File: config.mk
export PLATFORM = asap7
export DESIGN_NAME = go_sync_multi
export DESIGN_NICKNAME = d
export VERILOG_FILES = /design/src/rtl/go_sync_multi.sv
export SDC_FILE = /design/constraint.sdc
export NUM_CORES = 1
export LEC_CHECK = 0
export ABC_AREA = 1
export BUFFER_PORTS_ARGS = -buffer_cell BUFx2_ASAP7_75t_R
export CORE_MARGIN = 1.5
export CORE_UTILIZATION = 30
export CORNER = TC
export DETAILED_ROUTE_END_ITERATION = 8
export GPL_TIMING_DRIVEN = 0
export SYNTH_ARGS = -nofsm -noshare
export SYNTH_HDL_FRONTEND = slang
export SYNTH_SLANG_ARGS = --single-unit
export TNS_END_PERCENT = 20
File: constraint.sdc
# times in ps, capacitances in fF
create_clock -name clk -period 200 [get_ports clk]
set_clock_uncertainty 5 [all_clocks]
set_input_delay 20 -clock clk [delete_from_list [all_inputs] [get_ports clk]]
set_output_delay 20 -clock clk [all_outputs]
set_load 5 [all_outputs]
File: src/rtl/go_sync_multi.sv
// N-channel toggle-to-pulse synchroniser: each foreign-domain flip line is
// synchronised, edge-detected and queued as a per-channel valid/ready request.
module go_sync_multi #(
   parameter int N           = 4,
   parameter int SYNC_STAGES = 2,
   parameter int DEPTH       = 3,
   parameter int EDGE_MODE   = 0,
   localparam int CW         = $clog2(DEPTH + 1)
) (
   input  logic            clk,
   input  logic            rstn,
   input  logic [N-1:0]    flip_async,
   output logic [N-1:0]    go_valid,
   input  logic [N-1:0]    go_ready,
   input  logic [N-1:0]    ovf_clr,
   output logic [N-1:0]    ovf,
   output logic [N*CW-1:0] pend_cnt,
   output logic            armed
);
   localparam int AW = $clog2(SYNC_STAGES + 2);
   localparam logic [AW-1:0] ARM_DONE = AW'(SYNC_STAGES + 1);
   localparam logic [CW-1:0] CNT_MAX  = CW'(DEPTH);

   logic [SYNC_STAGES-1:0] sync_r [N];
   logic [N-1:0]           prev_r;
   logic [CW-1:0]          cnt_r [N];
   logic [CW-1:0]          cnt_nxt_s [N];
   logic [N-1:0]           ovf_r;
   logic [N-1:0]           ovf_nxt_s;
   logic [N-1:0]           event_s;
   logic [N-1:0]           ev_q_s;
   logic [N-1:0]           xfer_s;
   logic [N-1:0]           drop_s;
   logic [AW-1:0]          arm_cnt_r;
   logic                   armed_s;

   // Arm counter: masks the first SYNC_STAGES+1 edges so a line already high at release is not an event
   always_ff @(posedge clk or negedge rstn) begin
      if (!rstn) begin
         arm_cnt_r <= {AW{1'b0}};
      end else if (arm_cnt_r != ARM_DONE) begin
         arm_cnt_r <= arm_cnt_r + AW'(1);
      end else begin
         arm_cnt_r <= arm_cnt_r;
      end
   end

   assign armed_s = (arm_cnt_r == ARM_DONE);

   // Synchroniser chains and delayed copy of the last stage
   always_ff @(posedge clk or negedge rstn) begin
      if (!rstn) begin
         for (int c = 0; c < N; c++) begin
            sync_r[c] <= {SYNC_STAGES{1'b0}};
         end
         prev_r <= {N{1'b0}};
      end else begin
         for (int c = 0; c < N; c++) begin
            sync_r[c] <= {sync_r[c][SYNC_STAGES-2:0], flip_async[c]};
            prev_r[c] <= sync_r[c][SYNC_STAGES-1];
         end
      end
   end

   // Event detection on registered synchronised values
   always_comb begin
      event_s = {N{1'b0}};
      for (int c = 0; c < N; c++) begin
         case (EDGE_MODE)
            32'd1:   event_s[c] = sync_r[c][SYNC_STAGES-1] & ~prev_r[c];
            32'd2:   event_s[c] = ~sync_r[c][SYNC_STAGES-1] & prev_r[c];
            default: event_s[c] = sync_r[c][SYNC_STAGES-1] ^ prev_r[c];
         endcase
      end
   end

   // Pending-count and sticky-overflow next state; simultaneous event and transfer cancel
   always_comb begin
      ev_q_s    = {N{1'b0}};
      xfer_s    = {N{1'b0}};
      drop_s    = {N{1'b0}};
      ovf_nxt_s = ovf_r;
      for (int c = 0; c < N; c++) begin
         cnt_nxt_s[c] = cnt_r[c];
         ev_q_s[c]    = event_s[c] & armed_s;
         xfer_s[c]    = go_ready[c] & (cnt_r[c] != {CW{1'b0}});
         case ({ev_q_s[c], xfer_s[c]})
            2'b10: begin
               if (cnt_r[c] < CNT_MAX) begin
                  cnt_nxt_s[c] = cnt_r[c] + CW'(1);
               end else begin
                  drop_s[c] = 1'b1;
               end
            end
            2'b01:   cnt_nxt_s[c] = cnt_r[c] - CW'(1);
            default: cnt_nxt_s[c] = cnt_r[c];
         endcase
         if (drop_s[c]) begin
            ovf_nxt_s[c] = 1'b1;
         end else if (ovf_clr[c]) begin
            ovf_nxt_s[c] = 1'b0;
         end else begin
            ovf_nxt_s[c] = ovf_r[c];
         end
      end
   end

   // Pending-count and overflow state
   always_ff @(posedge clk or negedge rstn) begin
      if (!rstn) begin
         for (int c = 0; c < N; c++) begin
            cnt_r[c] <= {CW{1'b0}};
         end
         ovf_r <= {N{1'b0}};
      end else begin
         for (int c = 0; c < N; c++) begin
            cnt_r[c] <= cnt_nxt_s[c];
         end
         ovf_r <= ovf_nxt_s;
      end
   end

   // Output decode from registered state only
   always_comb begin
      go_valid = {N{1'b0}};
      pend_cnt = {(N*CW){1'b0}};
      for (int c = 0; c < N; c++) begin
         go_valid[c]            = (cnt_r[c] != {CW{1'b0}});
         pend_cnt[c*CW +: CW]   = cnt_r[c];
      end
   end

   assign ovf   = ovf_r;
   assign armed = armed_s;

endmodule

# Word-level counts from Yosys, hierarchy flattened
# Index checks and enable logic that the tools add are counted.
# word_totals
input_bits,14
ff_bits,26
# classes
eq_ne,14
order_cmp,4
reduce_logical,16
addsub,9
bitwise_logic,12
n_mux,24
# op_table
op,n
nonzero test 2 bit,12
2-to-1 mux 1 bit,16
one-hot mux 2 bit (2 select lines),4
adder 2 x 1 -> 2 bit (second input constant),5
equality test 2 bit (second input constant),5
inequality test 2 bit (second input constant),5
AND 1 bit,8
equality test 2 x 1 -> 1 bit (second input constant),4
< comparator 2 bit (second input constant),4
2-to-1 mux 2 bit,4
AND reduction 2 bit,4
subtractor 2 x 1 -> 2 bit (second input constant),4
XOR 1 bit,4

# Depth between registers and ports, before layout
# Gate-level depths: netlist (run 1).
# logic_depth
depth_word,5
depth_mapped,6
mapped_depth_nobuf,5

# Worst setup path before layout (run 1)
# Ideal clock, no wire load.
# synth_path
path_type,register to register
from,reg arm_cnt_r[0]
to,"reg cnt_r, in the netlist pend_cnt[2]"
period_less_slack_ps,184.4
path_stages_with_launch,6
setup_time_ps,20.1
path_buffers,1
slack_ps,15.6
arrival_time_ps,159.3
path_cell_list,DFFASRHQNx1 NOR2x2 BUFx12f NAND2x2 NAND2x1 NAND2x2
# synth_between
elab_chain_cells,5
elab_cells_between_ends,8
# synth_lines
element,line,text
from (decl),34,logic [AW-1:0] arm_cnt_r;
from (signal assigned),40,arm_cnt_r <= {AW{1'b0}};
from (signal assigned),42,arm_cnt_r <= arm_cnt_r + AW'(1);
from (signal assigned),44,arm_cnt_r <= arm_cnt_r;
equality test 2 bit *,48,assign armed_s = (arm_cnt_r == ARM_DONE);
net armed,18,output logic armed
AND 1 bit *,85,ev_q_s[c] = event_s[c] & armed_s;
equality test 2 bit / equality test 2 x 1 -> 1 bit (equally long branches),87,"case ({ev_q_s[c], xfer_s[c]})"
inequality test 2 bit (no line) / nonzero test 2 bit (equally long branches),-,
AND reduction 2 bit (no line),-,
"to (signal, indexed assignment)",112,cnt_r[c] <= {CW{1'b0}};
"to (signal, indexed assignment)",117,cnt_r[c] <= cnt_nxt_s[c];
to (decl),26,logic [CW-1:0] cnt_r [N];
# Mark *: on every way through the listed nets, which the timed path passes. The rest lies on a longest branch.
# A chain may end at the register's enable or synchronous reset.

# Final worst setup path (run 1)
# layout_path
from,reg arm_cnt_r[1]
to,out armed
# layout_between
elab_chain_cells,1
# layout_lines
element,line
equality test 2 bit,48
to (decl),18
# No other way between the ends.

==> results of run 1 <==
per-stage QoR:
step,power (mW),area (µm²)
6_report,0.7338,31.19
5_1_grt,0.7662,31.19
4_1_cts,0.6667,29.64
3_5_place_dp,0.5492,26.05
3_3_place_gp,0.5470,26.05
2_1_floorplan,0.4811,22.12
timing repair:
action	in CTS	in global routing
setup endpoints to repair	13	24
resized for setup	35	20
endpoints found under the hold margin	38	0
pin swaps	1	3
setup buffers	6	10
hold buffers	27	0
tightest hold or removal path, delay by kind of cell:
kind / cells / cell delay, ps
AND/OR/NAND/NOR: 1 / 18
buffers and inverters: 2 / 33
AO/OA/AOI/OAI: 1 / 8
flip-flops by register name, indices dropped and copies added, names as in the netlist:
name,cells
pend_cnt,8
arm_cnt_r,2
ovf,4
sync_r,8
prev_r,4
power by group through the flow:
stage	sequential (mW)	combinational, mW	clock [mW]
after global routing	0.193	0.507	0.0660
final	0.191	0.484	0.0584
after CTS	0.192	0.413	0.0619
after global placement	0.198	0.349	0
after detailed placement	0.198	0.351	0
after floorplan	0.196	0.285	0
layer usage:
metal  vias to the layer above  track usage [%]  wire length, µm
M7                           -                0                0
M2                         718            7.311              129
M3                          45            6.472              164
M5                           0           0.9843               11
M1                         578                -                -
M6                           0                0                0
M4                          16            1.270               22
kinds of logic after synthesis:
| group | Yosys count |
|---|---|
| AND/OR/NAND/NOR | 52 |
| buffers and inverters | 33 |
| XOR/XNOR | 8 |
| flip-flops | 26 |
| AO/OA/AOI/OAI | 17 |
| other | 1 |
Yosys cell counts:
cell	count	area, µm²
NOR2x2	1	0.1458
OR3x1	1	0.08748
NAND3x1	3	0.4811
XOR2x2	4	0.6415
BUFx3	1	0.08748
INVx3	1	0.07290
NAND2x2	7	1.021
INVx2	4	0.2333
TIEHIx1	1	0.04374
OR2x2	5	0.4374
OAI21x1	9	1.050
AO21x1	1	0.08748
BUFx6f	6	0.8748
OAI22x1	1	0.1458
NAND2x1	18	1.575
NOR3x1	3	0.4811
DFFASRHQNx1	26	9.856
BUFx12f	1	0.2624
NOR2x1	13	1.137
AND2x2	1	0.08748
AOI21x1	6	0.6998
INVx1	20	0.8748
XNOR2x2	4	0.6415
final timing paths:
| kind | start | end | slack [ps] | cells past startpoint |
|---|---|---|---|---|
| worst min-delay path | go_ready[0] | ovf[0] | 3 | 4 |
| worst max-delay path | arm_cnt_r[1] | armed | -11 | 3 |
| worst max register to register | arm_cnt_r[0] | pend_cnt[2] | -8 | 6 |
| min in group asynchronous | rstn | ovf[0] | 5 | 3 |
| max in group asynchronous | rstn | pend_cnt[0] | 154 | 3 |
| worst min register to register | sync_r[6] | sync_r[7] | 39 | 1 |
final cells by class:
type	instances	area share, %
timing repair buffer	73	21.32
buffer	8	4.114
clock buffer	3	0.7013
inverter	25	4.301
sequential	26	31.60
tap	60	5.610
multi-input combinational	77	28.71
tie	26	3.647
==> qor.csv, run 1 <==
metric,value,unit
synth_cell_types,23,
fin_ws,-11.09,ps
track_usage,3.292,%
max-slew-margin-rel,64.67,%
core_area,67.36,µm²
synth_simple_gate_area_share,25.94,%
power_density,23530,nW/µm²
switching_share,42.37,%
required,175,ps
grt_pass1_wl,554,µm
cp_slowest_stage_delay,75,ps
dp.cells,252,
setup_viol,9,
post-route-util,46.30,%
synthToLayoutAreaGrowth,48.34,%
dr_total_vias,1357,
drv_slew,0,
cp-end-kind,output port,
layout_commonest_cell,BUFx2,
gp_congestion,0.5198,
place_ws,8.586,ps
cp_max_fo,2,
avgSynthCellArea,0.1535,µm²
synth-adder-area-share,0,%
finalHoldViolations,0,
path_buf_inv,2,
final_cell_mix,"BUFx2, DFFASRHQNx1, TIEHIx1",
cp_slowest_cell,DFFASRHQNx1,
synth_comb_area_leader,simple AND/OR/NAND/NOR gates,
htreeDepth,1,
ant_nets,0,
final-seq-area,9.856,µm²
grt_max_degree,27,
die_w,11.37,µm
grt_overflow_total,0,
synth_xor_xnor_area_share,6.103,%
insertedDiodeCount,0,
synth_compound_area_share,9.431,%
initial_core_util,31.21,%
grt_pass1_vias,1277,
numCtsBuffers,3,
clkPwrFrac,8.0,%
clk_latency,49,ps
hold_ws,3.305,ps
drt_first_pass_iters,3,
drive_gt1_share,49.58,%
clk_pin_slew,41,ps
cts.path.max_buffers,2,
ys_warn_count,1,
drt_wl_total,328,µm
layout.nets,254,
drt-initial-drc-count,7,
io_pins,31,
tritoncts,built,
cp.arrival,186,ps
instances_no_fill,298,
viasPerCell,4.554,
root_buffer,BUFx2,
critPathTopFamily,flip-flops,
rsz0062_at_grt,true,
cts_sinks,26,
max_freq,4737,MHz
violations,setup timing,
crit_type,register to output port,
period_share,105.5,%
rows,30,
yosysSeqAreaShare,46.88,%
hold_path.class,primary input to register,
die_h,11.37,µm
ir_drop,4.178,mV
ys_seq_elements,26,
p_switching,0.3109,mW
cp-start-kind,register,
numPortBuffers,30,
pwr-share-comb,66.0,%
fin_tns_setup,-39.82,ps
pwr-share-seq,26.1,%
tightest_slew,113.1,ps
wl_per_cell,1.101,µm
die_area,129.3,µm²
p_leak,23.84,nW
drv_cap,0,
syn_area,21.02,µm²
drc_errors,0,
p_int,0.4228,mW
hpwl,229.3,µm
status,finished with violations,
multiInputGateArea,8.952,µm²
crit_chain,NOR2x2 -> BUFx12f -> BUFx12f,
synthCells,137,
crit_top_cell,BUFx12f,
fill_cells,364,
fin_crit,211.1,ps
No activity file was read; power rests on OpenSTA's default activity.
==> inputs of run 2 (changes only) <==
--- a/config.mk
+++ b/config.mk
@@ -14,2 +14,3 @@
 export GPL_TIMING_DRIVEN = 0
+export PLACE_DENSITY_LB_ADDON = 0.25
 export SYNTH_ARGS = -nofsm -noshare
==> constraint.sdc (replaced) <==
# times in ps, capacitances in fF
create_clock -name clk -period 200 [get_ports clk]
set_clock_uncertainty 5 [all_clocks]
set_input_delay 40 -clock clk [delete_from_list [all_inputs] [get_ports clk]]
set_output_delay 40 -clock clk [all_outputs]
set_load 5 [all_outputs]
==> qor.csv, run 2 (synthesis results as in run 1) <==
metric,value,unit
drive_gt1_share,47.60,%
violations,setup timing,
wl_per_cell,1.142,µm
fin_crit,233.6,ps
period_share,116.8,%
max-slew-margin-rel,63.62,%
grt_max_degree,27,
wl_m3,157,µm
ant_nets,0,
layout_commonest_cell,BUFx2,
drt-initial-drc-count,14,
place_ws,-2.342,ps
cts_sinks,26,
max_freq,4280,MHz
htreeDepth,1,
cp-end-kind,output port,
cts.path.max_buffers,2,
layout.nets,244,
io_pins,31,
fin_ws,-33.63,ps
synthToLayoutAreaGrowth,45.36,%
gp_congestion,0.4985,
fin_tns_setup,-301.0,ps
hold_depth,4,
drv_cap,0,
clk_pin_slew,43,ps
setup_viol,23,
grt_pass1_wl,544,µm
power.total,0.7512,mW
crit_type,register to output port,
die_w,11.37,µm
grt_overflow_total,0,
clk_latency,50,ps
wl_m2,129,µm
p_leak,23.41,nW
numCtsBuffers,3,
required,155,ps
hold_ws,8.109,ps
power_density,24580,nW/µm²
rows,30,
cp_max_fo,2,
initial_core_util,31.21,%
cp-start-kind,register,
die_h,11.37,µm
dr_total_vias,1324,
drc_errors,0,
hpwl,233.1,µm
route.m4.wl,29,µm
reg2regPathDepth,6,
drt_wl_total,330,µm
hold_path.class,primary input to register,
tightest_slew,116.4,ps
finalHoldViolations,0,
ir_drop,4.828,mV
track_usage,3.277,%
tritoncts,built,
rsz0062_at_grt,true,
cp.arrival,189,ps
grt_pass1_vias,1285,
status,finished with violations,
core_area,67.36,µm²
insertedDiodeCount,0,
root_buffer,BUFx2,
die_area,129.3,µm²
viasPerCell,4.581,
numPortBuffers,30,
final_cell_mix,"BUFx2, DFFASRHQNx1, TIEHIx1",
drv_slew,0,
drt_first_pass_iters,3,
-- run 2: cell types whose count changed in the layout (fill, tap and decap cells not counted) --
cell and delta:
BUFx6f -3, BUFx3 +10, BUFx8 +1, BUFx2 -17
-- run 2: through the flow --
| step | instances | instance area, µm² | utilization, % |
|---|---|---|---|
| floorplan | 162 | 22.12 | - |
| global placement | 252 | 26.05 | 38.68 |
| detailed placement | 252 | 26.05 | 38.68 |
| CTS | 278 | 29.28 | 43.46 |
| global route | 289 | 30.56 | 45.37 |
| finish | 289 | 30.56 | 45.37 |
-- run 2: critical path, stage by stage, from the launching register on --
cell and delay [ps]:
DFFASRHQNx1 79, NOR2x2 21, BUFx12f 20, BUFx12f 16
-- run 2: area by class of cell --
cell class,instances,area (µm²)
tie,26,1.137
multi-input combinational,77,8.952
fill,363,36.80
inverter,25,1.341
tap,60,1.750
timing repair buffer,63,5.905
buffer,8,1.225
clock buffer,4,0.3937
sequential,26,9.856
-- run 2: repair_timing --
action / 4_1_cts / 5_1_grt
pin swaps: 2 / 3
hold buffers: 14 / 0
gates resized for setup: 48 / 8
hold endpoints to repair: 34 / 0
setup buffers: 8 / 11
setup endpoints to repair: 17 / 28
-- run 2: power breakdown --
part,internal (mW),total (mW),leakage (nW),switching (mW)
Sequential,0.172,0.190,4.61,0.0181
Clock,0.0324,0.0778,0.443,0.0454
Combinational,0.233,0.484,18.3,0.250
-- run 2: metal layers --
layer / part of all wire, % / track usage, %
M6: 0 / 0
M4: 8.8 / 1.841
M5: 3.9 / 1.050
M7: 0 / 0
M3: 48 / 6.618
M2: 39 / 6.497
-- run 2: path summary, 6_finish.rpt --
check | start | end | slack (ps)
max | arm_cnt_r[0] | armed | -34
min | go_ready[2] | pend_cnt[5] | 8
max reg2reg | arm_cnt_r[0] | pend_cnt[2] | -12
min reg2reg | sync_r[4] | sync_r[5] | 39
max in group asynchronous | rstn | pend_cnt[2] | 151
min in group asynchronous | rstn | sync_r[0] | 9
==> inputs of run 3 (changes only) <==
ABC_AREA = 0   (was 1)
BUFFER_PORTS_ARGS = -buffer_cell BUFx3_ASAP7_75t_R   (was -buffer_cell BUFx2_ASAP7_75t_R)
==> qor.csv, run 3 <==
metric,value,unit
core_area,58.38,µm²
synth.most_common_cell,DFFASRHQNx1,
wl_m3,154,µm
dominantRegCellSynth,DFFASRHQNx1,
wl_m2,131,µm
cp-end-kind,output port,
path_buf_inv,2,
die_w,10.77,µm
yosysSeqAreaShare,54.38,%
numPortBuffers,30,
track_usage,3.762,%
synth_top_area_share,54.38,%
root_buffer,BUFx2,
power.total,0.5478,mW
hpwl,237.6,µm
die_h,10.77,µm
tightest_slew,101.2,ps
rows,28,
crit_chain,OR2x6 -> INVx5 -> BUFx6f,
postSynth.asyncResetShare,100.0,%
synthTopCellsByArea,"DFFASRHQNx1, NAND2x1, INVx1",
gp_congestion,0.5151,
max-slew-margin-rel,68.38,%
synth_common_cells,"DFFASRHQNx1, INVx1, NAND2x1, OR4x1",
tritoncts,built,
synth_cell_types,21,
cts_sinks,26,
rsz0062_at_grt,true,
io_pins,31,
cp.arrival,187,ps
ir_drop,3.892,mV
grt_overflow_total,0,
max_freq,4305,MHz
synthCells,122,
layout.nets,236,
hold_path.class,primary input to register,
drive_gt1_share,47.06,%
clk_latency,52,ps
power_density,19630,nW/µm²
violations,setup timing,
drt_first_pass_iters,2,
drv_cap,0,
critPathTopFamily,flip-flops,
cp-start-kind,register,
insertedDiodeCount,0,
drv_slew,0,
avgSynthCellArea,0.1485,µm²
crit_type,register to output port,
ys_seq_elements,26,
syn_area,18.12,µm²
period_share,116.1,%
synthToLayoutAreaGrowth,53.98,%
drt-initial-drc-count,27,
wl_per_cell,1.209,µm
cts.path.max_buffers,2,
finalHoldViolations,0,
fin_ws,-32.27,ps
route.m4.wl,31,µm
status,finished with violations,
final_cell_mix,"BUFx3, DFFASRHQNx1, TIEHIx1, BUFx2, INVx1",
initial_core_util,31.04,%
setup_viol,29,
p_leak,22.04,nW
fin_crit,232.3,ps
required,155,ps
htreeDepth,1,
viasPerCell,5.032,
top_layer_used,M5,
grt_max_degree,24,
cp_slowest_cell,DFFASRHQNx1,
drt_wl_total,335,µm
drc_errors,0,
dr_total_vias,1394,
cp_slowest_stage_delay,72,ps
place_ws,-34.30,ps
clk_pin_slew,46,ps
die_area,116.0,µm²
ant_nets,0,
ys_warn_count,1,
grt_pass1_wl,569,µm
grt_pass1_vias,1383,
cp_max_fo,2,
yosysTopAreaCell,DFFASRHQNx1,
numCtsBuffers,3,
layout_commonest_cell,BUFx3,
[run 3: changes by cell type after synthesis, sizes merged, moves of 5 or more]
cell   delta
AOI21     -5
NAND2    -12
OR4      +10
NOR2     -11
BUF       -5
AO21      +7
OA21      +8
[run 3: layer usage]
layer | GRT usage [%] | vias up
M1 | - | 564
M2 | 7.831 | 746
M3 | 7.482 | 65
M4 | 1.676 | 19
M5 | 1.365 | 0
M6 | 0 | 0
M7 | 0 | -
[run 3: kinds of logic after synthesis]
logic type	count (synthesis)	synth area share, %
other	1	0.2414
flip-flops	26	54.38
buffers and inverters	29	7.965
AO/OA/AOI/OAI	28	16.41
AND/OR/NAND/NOR	34	17.46
XOR/XNOR	4	3.540
[run 3: worst min-delay path: cells and delay by family]
kind / cells / cell delay [ps]
buffers and inverters: 1 / 17
and+or+nand+nor: 1 / 18
AOI/OAI and AO/OA: 1 / 7
[run 3: per-stage QoR]
stage	hold WS [ps]	setup TNS, ps	std cells	instance area [µm²]	util, %
after floorplan	13.84	-225.7	147	19.30	-
after global placement	39.11	-275.6	233	23.56	40.36
after detailed placement	39.12	-302.1	233	23.56	40.36
after CTS	0.4638	-572.1	274	27.59	47.25
after global routing	0.7094	-733.4	277	27.91	47.80
final	2.575	-526.2	277	27.91	47.80
[run 3: report_power, final]
group          internal (mW)  leakage [nW]  total [mW]  switching (mW)
clock network         0.0178         0.281      0.0663          0.0484
registers              0.165          4.75       0.187          0.0214
logic                  0.147          17.0       0.295           0.147
[run 3: area by class of cell]
cell class	count	area [µm²]
Clock inverter	1	0.07290
Timing Repair Buffer	71	6.342
Clock buffer	3	0.2187
Fill cell	317	30.47
Sequential cell	26	9.856
Tap cell	56	1.633
Buffer	2	0.1750
Tie cell	26	1.137
Multi-Input combinational cell	66	7.188
Inverter	26	1.283
[run 3: timing repair]
item / in CTS / in global routing
setup buffers: 16 / 2
setup endpoints to repair: 29 / 29
resized for setup: 21 / 3
hold buffers: 22 / 1
endpoints found under the hold margin: 36 / 1
pin swaps: 9 / 9
[run 3: worst paths after layout]
kind                              start           to  slack (ps)  cells past startpoint
setup / recovery           arm_cnt_r[1]        armed         -32                      3
setup reg to reg           arm_cnt_r[1]  pend_cnt[6]         -31                      5
max in group asynchronous          rstn  pend_cnt[0]         103                      5
min in group asynchronous          rstn    sync_r[7]          11                      4
hold / removal              go_ready[2]       ovf[2]           3                      3
hold reg to reg               sync_r[0]    sync_r[1]          36                      1
